<file path="config.mk">
export PLATFORM = ihp-sg13g2
export DESIGN_NAME = bcd_serial_addsub
export DESIGN_NICKNAME = d
export VERILOG_FILES = /design/src/rtl/bcd_pkg.sv /design/src/rtl/bcd_digit_addsub.sv /design/src/rtl/bcd_serial_addsub.sv
export SDC_FILE = /design/constraint.sdc
export NUM_CORES = 1
export LEC_CHECK = 0
export BUFFER_PORTS_ARGS = -buffer_cell sg13g2_buf_2
export CAP_MARGIN = 0
export CELL_PAD_IN_SITES_DETAIL_PLACEMENT = 1
export CELL_PAD_IN_SITES_GLOBAL_PLACEMENT = 1
export CORE_MARGIN = 30
export CORE_UTILIZATION = 43
export DETAILED_ROUTE_END_ITERATION = 8
export PLACE_DENSITY_LB_ADDON = 0.1
export SLEW_MARGIN = 30
export SYNTH_ARGS = -nofsm -noshare
export SYNTH_HDL_FRONTEND = slang
export SYNTH_SLANG_ARGS = --single-unit
</file>
<file path="constraint.sdc">
create_clock -name clk -period 1.55 [get_ports clk]
set_input_delay 0.0775 -clock clk [delete_from_list [all_inputs] [get_ports clk]]
set_output_delay 0.0775 -clock clk [all_outputs]
set_load 0.05 [all_outputs]
</file>
<file path="src/rtl/bcd_pkg.sv">
// Shared types and constants for the digit-serial BCD adder/subtractor.
// Latency: n/a (declarations only).
// Backpressure: n/a (declarations only).
package bcd_pkg;

    typedef logic [3:0] bcd_digit_t;

    typedef enum logic {
        IDLE = 1'b0,
        RUN  = 1'b1
    } addsub_state_t;

    localparam int   BCD_RADIX = 10;
    localparam logic OP_ADD    = 1'b0;
    localparam logic OP_SUB    = 1'b1;

endpackage

</file>
<file path="src/rtl/bcd_digit_addsub.sv">
// Single BCD digit add/subtract with carry/borrow in and out.
// Latency: combinational, zero cycles.
// Backpressure: none, pure function of its inputs.
//
// Ports:
//   x, y  : operand digits (BCD 0..9; other codes give a deterministic result)
//   cin   : incoming carry (add) or borrow (sub)
//   op    : OP_ADD or OP_SUB (x - y)
//   z     : result digit
//   cout  : outgoing carry (add) or borrow (sub)
module bcd_digit_addsub
    import bcd_pkg::*;
(
    input  bcd_digit_t x,
    input  bcd_digit_t y,
    input  logic       cin,
    input  logic       op,
    output bcd_digit_t z,
    output logic       cout
);

    logic [4:0] w_sum;
    logic [4:0] w_diff;

    // Sum fits in 5 bits even for 15+15+1.
    assign w_sum  = {1'b0, x} + {1'b0, y} + {4'b0, cin};
    // Difference spans -16..15, so a 5-bit two's complement value holds it;
    // bit 4 is the sign.
    assign w_diff = {1'b0, x} - {1'b0, y} - {4'b0, cin};

    always_comb begin
        z    = '0;
        cout = 1'b0;
        if (op == OP_SUB) begin
            if (w_diff[4]) begin
                // Low nibble plus ten is the mod-16 image of t + 10.
                z    = w_diff[3:0] + 4'(BCD_RADIX);
                cout = 1'b1;
            end else begin
                z    = w_diff[3:0];
            end
        end else begin
            if (w_sum >= 5'(BCD_RADIX)) begin
                z    = w_sum[3:0] - 4'(BCD_RADIX);
                cout = 1'b1;
            end else begin
                z    = w_sum[3:0];
            end
        end
    end

endmodule

</file>
<file path="src/rtl/bcd_serial_addsub.sv">
// Digit-serial BCD add/sub, LSD first, carry/borrow chained across a word.
// Latency: one cycle from digit accept to result valid; 1 digit/cycle.
// Backpressure: single output register; in_ready = !out_valid || out_ready.
//
// Ports:
//   clk, rst                  : clock, synchronous active-high reset
//   s                         : 0 add, 1 subtract; sampled on a word's first digit
//   in_valid/in_ready         : operand stream handshake
//   x_digit, y_digit, in_last : operand digits and most-significant-digit marker
//   out_valid/out_ready       : result stream handshake
//   z_digit, out_last         : result digit and word-end marker
//   out_carry                 : final carry/borrow, only nonzero with out_last
//   err                       : sticky invalid-digit flag (BCD_ADDSUB_CHECK_EN), else 0
//
// Optional feature macro: BCD_ADDSUB_CHECK_EN enables digit range checking.
module bcd_serial_addsub
    import bcd_pkg::*;
#(
    parameter int NDIGITS = 4
) (
    input  logic       clk,
    input  logic       rst,
    input  logic       s,
    input  logic       in_valid,
    output logic       in_ready,
    input  bcd_digit_t x_digit,
    input  bcd_digit_t y_digit,
    input  logic       in_last,
    output logic       out_valid,
    input  logic       out_ready,
    output bcd_digit_t z_digit,
    output logic       out_last,
    output logic       out_carry,
    output logic       err
);

    localparam int CW = $clog2(NDIGITS + 1);

    addsub_state_t r_state;
    addsub_state_t w_state_nxt;
    logic [CW-1:0] r_cnt;
    logic [CW-1:0] w_cnt_nxt;
    logic [CW-1:0] w_cnt_step;

    logic          r_op;
    logic          r_carry;
    logic          r_out_valid;
    bcd_digit_t    r_z;
    logic          r_out_last;
    logic          r_out_carry;

    logic          w_accept;
    logic          w_first;
    logic          w_op;
    logic          w_cin;
    logic          w_word_end;
    bcd_digit_t    w_core_z;
    logic          w_core_cout;
    bcd_digit_t    w_z;
    logic          w_cout;

    assign in_ready  = !r_out_valid || out_ready;
    assign w_accept  = in_valid && in_ready;
    assign w_first   = (r_state == IDLE);

    // The first digit of a word takes the live op and a clean carry; later
    // digits use the latched values so mid-word changes of s are ignored.
    assign w_op      = w_first ? s    : r_op;
    assign w_cin     = w_first ? 1'b0 : r_carry;

    assign w_cnt_step = w_first ? CW'(1) : (r_cnt + CW'(1));
    assign w_word_end = in_last || (w_cnt_step == CW'(NDIGITS));

    bcd_digit_addsub u_core (
        .x    (x_digit),
        .y    (y_digit),
        .cin  (w_cin),
        .op   (w_op),
        .z    (w_core_z),
        .cout (w_core_cout)
    );

`ifdef BCD_ADDSUB_CHECK_EN
    logic w_bad;
    logic r_err;

    assign w_bad  = (x_digit > 4'(BCD_RADIX - 1)) || (y_digit > 4'(BCD_RADIX - 1));
    // A bad digit yields zero and does not propagate a carry/borrow.
    assign w_z    = w_bad ? '0   : w_core_z;
    assign w_cout = w_bad ? 1'b0 : w_core_cout;
    assign err    = r_err;

    always_ff @(posedge clk) begin
        if (rst) begin
            r_err <= 1'b0;
        end else if (w_accept && w_bad) begin
            r_err <= 1'b1;
        end
    end
`else
    assign w_z    = w_core_z;
    assign w_cout = w_core_cout;
    assign err    = 1'b0;
`endif

    // Word sequencing: a first digit that is also the last never leaves IDLE.
    always_comb begin
        w_state_nxt = r_state;
        w_cnt_nxt   = r_cnt;
        if (w_accept) begin
            if (w_word_end) begin
                w_state_nxt = IDLE;
                w_cnt_nxt   = '0;
            end else begin
                w_state_nxt = RUN;
                w_cnt_nxt   = w_cnt_step;
            end
        end
    end

    always_ff @(posedge clk) begin
        if (rst) begin
            r_state <= IDLE;
            r_cnt   <= '0;
        end else begin
            r_state <= w_state_nxt;
            r_cnt   <= w_cnt_nxt;
        end
    end

    // Datapath and output register. An accept overwrites the register even
    // when the current result is being drained, so streaming has no bubble.
    always_ff @(posedge clk) begin
        if (rst) begin
            r_op        <= OP_ADD;
            r_carry     <= 1'b0;
            r_out_valid <= 1'b0;
            r_z         <= '0;
            r_out_last  <= 1'b0;
            r_out_carry <= 1'b0;
        end else if (w_accept) begin
            if (w_first) begin
                r_op <= s;
            end
            r_carry     <= w_cout;
            r_out_valid <= 1'b1;
            r_z         <= w_z;
            r_out_last  <= w_word_end;
            r_out_carry <= w_word_end && w_cout;
        end else if (out_ready) begin
            r_out_valid <= 1'b0;
        end
    end

    assign out_valid = r_out_valid;
    assign z_digit   = r_z;
    assign out_last  = r_out_last;
    assign out_carry = r_out_carry;

endmodule

</file>
==> results.sh, run 1 <==
export IMPL_status="finished clean"
export IMPL_ys_seq_elements=13
export IMPL_ant_nets=0
export IMPL_p_switching_w=0.000263
export IMPL_dr_pass1_iters=4
export IMPL_rr_worst_depth=7
export IMPL_overflow=0
export IMPL_drc=0
export IMPL_path_class="reg2reg"
export IMPL_cp_data_arrival_time_ns=1.52
export IMPL_synthMuxAreaShare=0.0304
export IMPL_floorplan_rows=19
export IMPL_wire_per_inst_um=27.6
export IMPL_die_area_sq_um=18300
export IMPL_synth_compound_area_frac=0.280
export IMPL_netlist_instances=209
export IMPL_cts_tree="built"
export IMPL_timing_fmax_ghz=0.686
export IMPL_fin_area_sq_um=2880
export IMPL_finalCritPeriodShare=0.940
export IMPL_slew_headroom=0.860
export IMPL_yosys_area_share_simple=0.339
export IMPL_synth_comb_area_leader="simple AND/OR/NAND/NOR gates"
export IMPL_core_sq_um=5380
export IMPL_drv_fanout=0
export IMPL_gp_congestion=0.510
export IMPL_die_y_um=135
export IMPL_r2r_end="z_digit[2]$_SDFFE_PP0P_"
export IMPL_min_to="z_digit[1]$_SDFFE_PP0P_"
export IMPL_use_metal4=0
export IMPL_clock_sinks=13
export IMPL_rr_startpoint="r_state$_SDFFE_PP0P_"
export IMPL_intPower_w=0.000648
export IMPL_root_buffer="buf_4"
export IMPL_grt_pass1_vias=1684
export IMPL_power_frac_seq=0.535
export IMPL_power_density_nw_per_um2=317
export IMPL_startpoint_type="flop"
export IMPL_insertion_delay_ns=0.17
export IMPL_timing_hold_ws_ns=0.0460
export IMPL_pwr_share_comb=0.303
export IMPL_critical_path_required_ns=1.61
export IMPL_worst_pin_slew_ns=0.350
export IMPL_floorplan_initialDensity=0.455
export IMPL_cts_clk_slew_worst_paths_ns=0.05
export IMPL_post_dp_hpwl_um=5880
export IMPL_worst_hold_path_num_cells=2
export IMPL_syn_area_per_cell_sq_um=11.7
export IMPL_synth_xor_area_share=0.0356
export IMPL_tapCellCount=0
export IMPL_grt_max_degree=9
export IMPL_utilization=0.535
export IMPL_antennaDiodeCount=0
export IMPL_hold_class="in2reg"
export IMPL_die_w_um=135
export IMPL_layout_min_cycle_time_ns=1.46
export IMPL_yosysWarnings=1
export IMPL_drt_iter0_markers=94
export IMPL_cp_max_fo=4
export IMPL_htreeDepth=1
export IMPL_rrSetupSlack_ns=0.09
export IMPL_cpPeakStageDelay_ns=0.22
export IMPL_place_ws_ns=0.0643
export IMPL_yosysSeqAreaShare=0.260
export IMPL_p_sw_frac=0.289
export IMPL_hold_start="rst"
export IMPL_layout_drive_gt1_share=0.112
export IMPL_skew_ns=0.00527
export IMPL_maxCapViolCount=0
export IMPL_vias=1715
export IMPL_clockBufferDepth=2
export IMPL_cp_end_kind="flop"
export IMPL_crit_chain="nand2_2 -> o21ai_1 -> xor2_1 -> nand3_1 -> mux2_1 -> a221oi_1 -> a21o_1"
export IMPL_viasPerCell=6.62
export IMPL_ir_worst_vdd_uv=2540
export IMPL_clkPwrFrac=0.162
export IMPL_nets=274
export IMPL_synth_cell_type_count=29
export IMPL_worst_path_max_delay_cell="dfrbpq_1"
export IMPL_slew_violations=0
export IMPL_setup_ws_ns=0.0928
export IMPL_p_leak_nw=133
export IMPL_syn_cell_area_sq_um=2450
export IMPL_grt_busiest_layer="Metal2"
export IMPL_grt_usage=0.0520
export IMPL_num_io_pins=23
export IMPL_multi_input_area_sq_um=1680
export IMPL_grt_pass1_wl_um=10900
export IMPL_n_fill_cell=450
export IMPL_area_growth_pct=17.7
export IMPL_use_metal2=0.142
export IMPL_finalSetupViolations=0
export IMPL_dpl_cell_area_sq_um=2770
export IMPL_gr_usage_metal3=0.0737
export IMPL_port_buffers=21
export IMPL_finalSetupTns_ns=0
export IMPL_wirelength_um=7150
export IMPL_regArea_sq_um=637
export IMPL_final_hold_viol_count=0
export IMPL_antenna_found_initial=0
export IMPL_cts_inserted_buffers=3
[routing by layer]
layer | up-vias | routed length (um)
Metal1 | 832 | -
Metal2 | 821 | 3840
Metal3 | 62 | 2900
Metal4 | 0 | 412
Metal5 | - | 0
[synthesized netlist by cell type]
cell       n  area (sq um)
mux2_2     1          20.0
o21ai_1   25           227
xor2_1     1          14.5
or2_1      2          18.1
buf_1      7          50.8
and3_1     1          12.7
and2_1     6          54.4
inv_1     11          59.9
nor4_1     5          54.4
nor2_1    27           196
tielo      1          7.26
a21oi_1   23           209
dfrbpq_1  13           637
nand4_1    1          10.9
xnor2_1    5          72.6
nand3_1    5          45.4
a22oi_1    4          43.4
buf_2      1          9.07
tiehi      1          7.26
nand2_1   23           167
nor2b_1    4          36.3
and4_1     2          29.0
mux2_1     3          54.4
nand2b_1  10          90.7
a21o_1     7          88.9
a221oi_1   8           116
nand3b_1   1          12.7
nand2_2    1          10.9
nor3_1    10          90.7
[power groups by stage]
| stage | Combinational (W) | Sequential [W] | Clock (W) |
|---|---|---|---|
| floorplan | 0.000155 | 0.000515 | 0 |
| global placement | 0.000252 | 0.000493 | 0 |
| detailed placement | 0.000263 | 0.000494 | 0 |
| CTS | 0.000265 | 0.000487 | 0.000150 |
| global route | 0.000300 | 0.000488 | 0.000158 |
| finish | 0.000276 | 0.000487 | 0.000147 |
[cells in the final DEF, fill, tap and decap left out, drive strengths merged]
cell type and count:
nand3 5, nor4 5, inv 12, nand2b 10
and3 1, a22oi 4, nand4 1, xor2 1
buf 45, nor2b 4, mux2 4, and2 6
nor2 27, a21o 7, a221oi 8, a21oi 23
dfrbpq 13, and4 2, tiehi 13, nand3b 1
or2 2, nand2 24, tielo 1, o21ai 25
xnor2 5, nor3 10
[area by class of cell]
cell class                 instances  share of cell area
clock inverter                     1             0.00189
tie                               14              0.0353
clock buffer                       3              0.0151
multi-input combinational        175               0.583
sequential                        13               0.221
timing repair buffer              42               0.122
inverter                          11              0.0208
[how the worst max path moves through the flow]
| stage | startpoint | cells past startpoint | slack (ns) | to |
|---|---|---|---|---|
| after floorplan | out_valid$_SDFFE_PP0P_ | 7 | 0.10 | z_digit[3]$_SDFFE_PP0P_ |
| after global placement | x_digit[0] | 8 | 0.13 | z_digit[2]$_SDFFE_PP0P_ |
| after detailed placement | x_digit[0] | 8 | 0.06 | z_digit[2]$_SDFFE_PP0P_ |
| after CTS | r_carry$_SDFFE_PP0P_ | 7 | 0.07 | z_digit[2]$_SDFFE_PP0P_ |
| after global routing | r_carry$_SDFFE_PP0P_ | 7 | -0.01 | z_digit[3]$_SDFFE_PP0P_ |
| final | r_state$_SDFFE_PP0P_ | 7 | 0.09 | z_digit[2]$_SDFFE_PP0P_ |
[per-stage QoR]
step	instances	power [W]
6_report	259	0.000911
3_3_place_gp	249	0.000745
2_1_floorplan	221	0.000670
3_5_place_dp	249	0.000757
5_1_grt	259	0.000947
4_1_cts	253	0.000902
[worst max-delay path, delay by kind of cell (launching register included)]
family / cells / cell delay (ns)
AND/OR/NAND/NOR: 2 / 0.24
XOR/XNOR: 1 / 0.20
AO/OA/AOI/OAI: 3 / 0.52
flip-flops: 1 / 0.22
multiplexers: 1 / 0.16
[state kept, by name (all words and copies together) (netlist names)]
signal / cells
r_state: 1
out_valid: 1
r_op: 1
r_cnt: 3
r_carry: 1
out_carry: 1
z_digit: 4
out_last: 1
[timing repair]
| action | in CTS | in global routing |
|---|---|---|
| resized for setup | 0 | 1 |
| hold buffers | 0 | 0 |
| endpoints found under the setup margin | 0 | 3 |
| setup buffers | 0 | 6 |
[kinds of logic (layout without fill, tap and decap cells)]
logic type,count (synthesis),count (layout)
and+or+nand+nor,98,98
muxes,4,4
other,2,14
xor gates and xnor gates,6,6
buffers and inverters,19,57
AOI/OAI and AO/OA,67,67
DFF,13,13
(Power assumes the default switching activity.)
==> run 2, diff against run 1 <==
==> constraint.sdc (replaced) <==
create_clock -name clk -period 1.55 [get_ports clk]
set_input_delay 0 -clock clk [delete_from_list [all_inputs] [get_ports clk]]
set_output_delay 0 -clock clk [all_outputs]
set_load 0.05 [all_outputs]
==> run 2 against run 1 <==
Design area decreased by 0.32%. Clock power barely moved. Core utilization down 0.17 points. Critical path type unchanged. Highest routed layer unchanged.
==> results.sh, run 2 (synthesis gave the netlist of run 1 again) <==
export IMPL_num_io_pins=23
export IMPL_ir_worst_vdd_uv=6410
export IMPL_cts_clk_slew_worst_paths_ns=0.05
export IMPL_tapCellCount=0
export IMPL_htreeDepth=1
export IMPL_core_sq_um=5380
export IMPL_cp_max_fo=5
export IMPL_dr_pass1_iters=4
export IMPL_rr_worst_depth=7
export IMPL_cp_end_kind="flop"
export IMPL_grt_pass1_vias=1668
export IMPL_floorplan_rows=19
export IMPL_rsz0062_at_grt="no"
export IMPL_area_growth_pct=17.3
export IMPL_viasPerCell=6.49
export IMPL_clockBufferDepth=2
export IMPL_die_y_um=135
export IMPL_wire_per_inst_um=27.1
export IMPL_cp_data_arrival_time_ns=1.48
export IMPL_slew_violations=0
export IMPL_wirelength_metal2_um=3860
export IMPL_status="finished clean"
export IMPL_insertion_delay_ns=0.17
export IMPL_antennaDiodeCount=0
export IMPL_root_buffer="buf_4"
export IMPL_place_ws_ns=0.104
export IMPL_grt_usage=0.0506
export IMPL_cts_inserted_buffers=3
export IMPL_maxUsedRoutingLayer="Metal4"
export IMPL_timing_fmax_ghz=0.697
export IMPL_wirelength_um=6920
export IMPL_clock_sinks=13
export IMPL_maxCapViolCount=0
export IMPL_grt_pass1_wl_um=10500
export IMPL_antenna_found_initial=0
export IMPL_power_density_nw_per_um2=319
export IMPL_worst_hold_path_num_cells=3
export IMPL_dr_wl_metal3_um=2720
export IMPL_worst_pin_slew_ns=0.318
export IMPL_setup_ws_ns=0.116
export IMPL_path_class="reg2reg"
export IMPL_critical_path_required_ns=1.60
export IMPL_drt_iter0_markers=120
export IMPL_port_buffers=21
export IMPL_floorplan_initialDensity=0.455
export IMPL_nets=270
export IMPL_final_common_cell="nor2_1"
export IMPL_overflow=0
export IMPL_metal4_wirelength_um=345
export IMPL_drv_fanout=0
export IMPL_p_leak_nw=139
export IMPL_finalSetupTns_ns=0
export IMPL_largest_reg_flops=4
export IMPL_vias=1655
export IMPL_grt_max_degree=9
export IMPL_startpoint_type="flop"
export IMPL_finalCritPeriodShare=0.925
export IMPL_final_hold_viol_count=0
export IMPL_die_w_um=135
export IMPL_gp_congestion=0.521
export IMPL_n_fill_cell=432
export IMPL_slew_headroom=0.873
export IMPL_cts_tree="built"
export IMPL_ant_nets=0
export IMPL_timing_hold_ws_ns=0.0228
export IMPL_post_dp_hpwl_um=5800
export IMPL_hold_class="in2reg"
export IMPL_final_cell_mix="nor2_1 (27), o21ai_1 (25), a21oi_1 (23), buf_2 (23), nand2_1 (22)"
export IMPL_layout_min_cycle_time_ns=1.43
export IMPL_drc=0
export IMPL_finalSetupViolations=0
export IMPL_skew_ns=0.000581
export IMPL_die_area_sq_um=18300
export IMPL_layout_drive_gt1_share=0.118
==> run 2: layout make-up <==
| cell class | count | area [sq um] | area share |
|---|---|---|---|
| sequential | 13 | 637 | 0.222 |
| multi-input combinational | 175 | 1680 | 0.585 |
| timing repair buffer | 38 | 343 | 0.120 |
| tie | 14 | 102 | 0.0354 |
| clock inverter | 1 | 5.44 | 0.00190 |
| clock buffer | 3 | 43.5 | 0.0152 |
| inverter | 11 | 59.9 | 0.0209 |
==> run 2: power breakdown <==
group	switching, W	internal [W]
logic	0.000178	0.000100
registers	0.00000947	0.000478
clock network	0.0000741	0.0000735
total	0.000262	0.000652
==> run 2: worst max-delay path: stages, from the launching register on <==
cell      delay [ns]
dfrbpq_1        0.22
a22oi_1         0.17
nor3_1          0.32
a21o_1          0.15
a221oi_1        0.07
nor4_1          0.21
nor4_1          0.09
a21oi_1         0.08
==> run 2: through the flow <==
stage          utilization  power, W  instances  area, sq um
6_report             0.533  0.000914        255         2870
5_1_grt              0.533  0.000949        255         2870
4_1_cts              0.524  0.000900        251         2820
3_5_place_dp         0.512  0.000754        246         2750
3_3_place_gp         0.512  0.000743        246         2750
2_1_floorplan            -  0.000670        221         2530
==> run 2: what timing repair did <==
action / in CTS / in global routing
endpoints found under the setup margin: 0 / 3
endpoints found under the hold margin: 1 / 0
resized for setup: 0 / 1
hold buffers: 1 / 0
setup buffers: 0 / 4
==> run 2: worst paths after layout <==
kind	startpoint	endpoint	slack (ns)
max	r_carry$_SDFFE_PP0P_	z_digit[3]$_SDFFE_PP0P_	0.12
min	in_valid	out_valid$_SDFFE_PP0P_	0.02
max reg2reg	r_carry$_SDFFE_PP0P_	z_digit[3]$_SDFFE_PP0P_	0.12
min reg2reg	r_cnt[2]$_SDFFE_PP0P_	r_cnt[2]$_SDFFE_PP0P_	0.29
==> run 2: layer usage <==
| layer | GRT usage | up-vias |
|---|---|---|
| Metal1 | - | 825 |
| Metal2 | 0.138 | 774 |
| Metal3 | 0.0709 | 56 |
| Metal4 | 0.00177 | 0 |
| Metal5 | 0 | - |
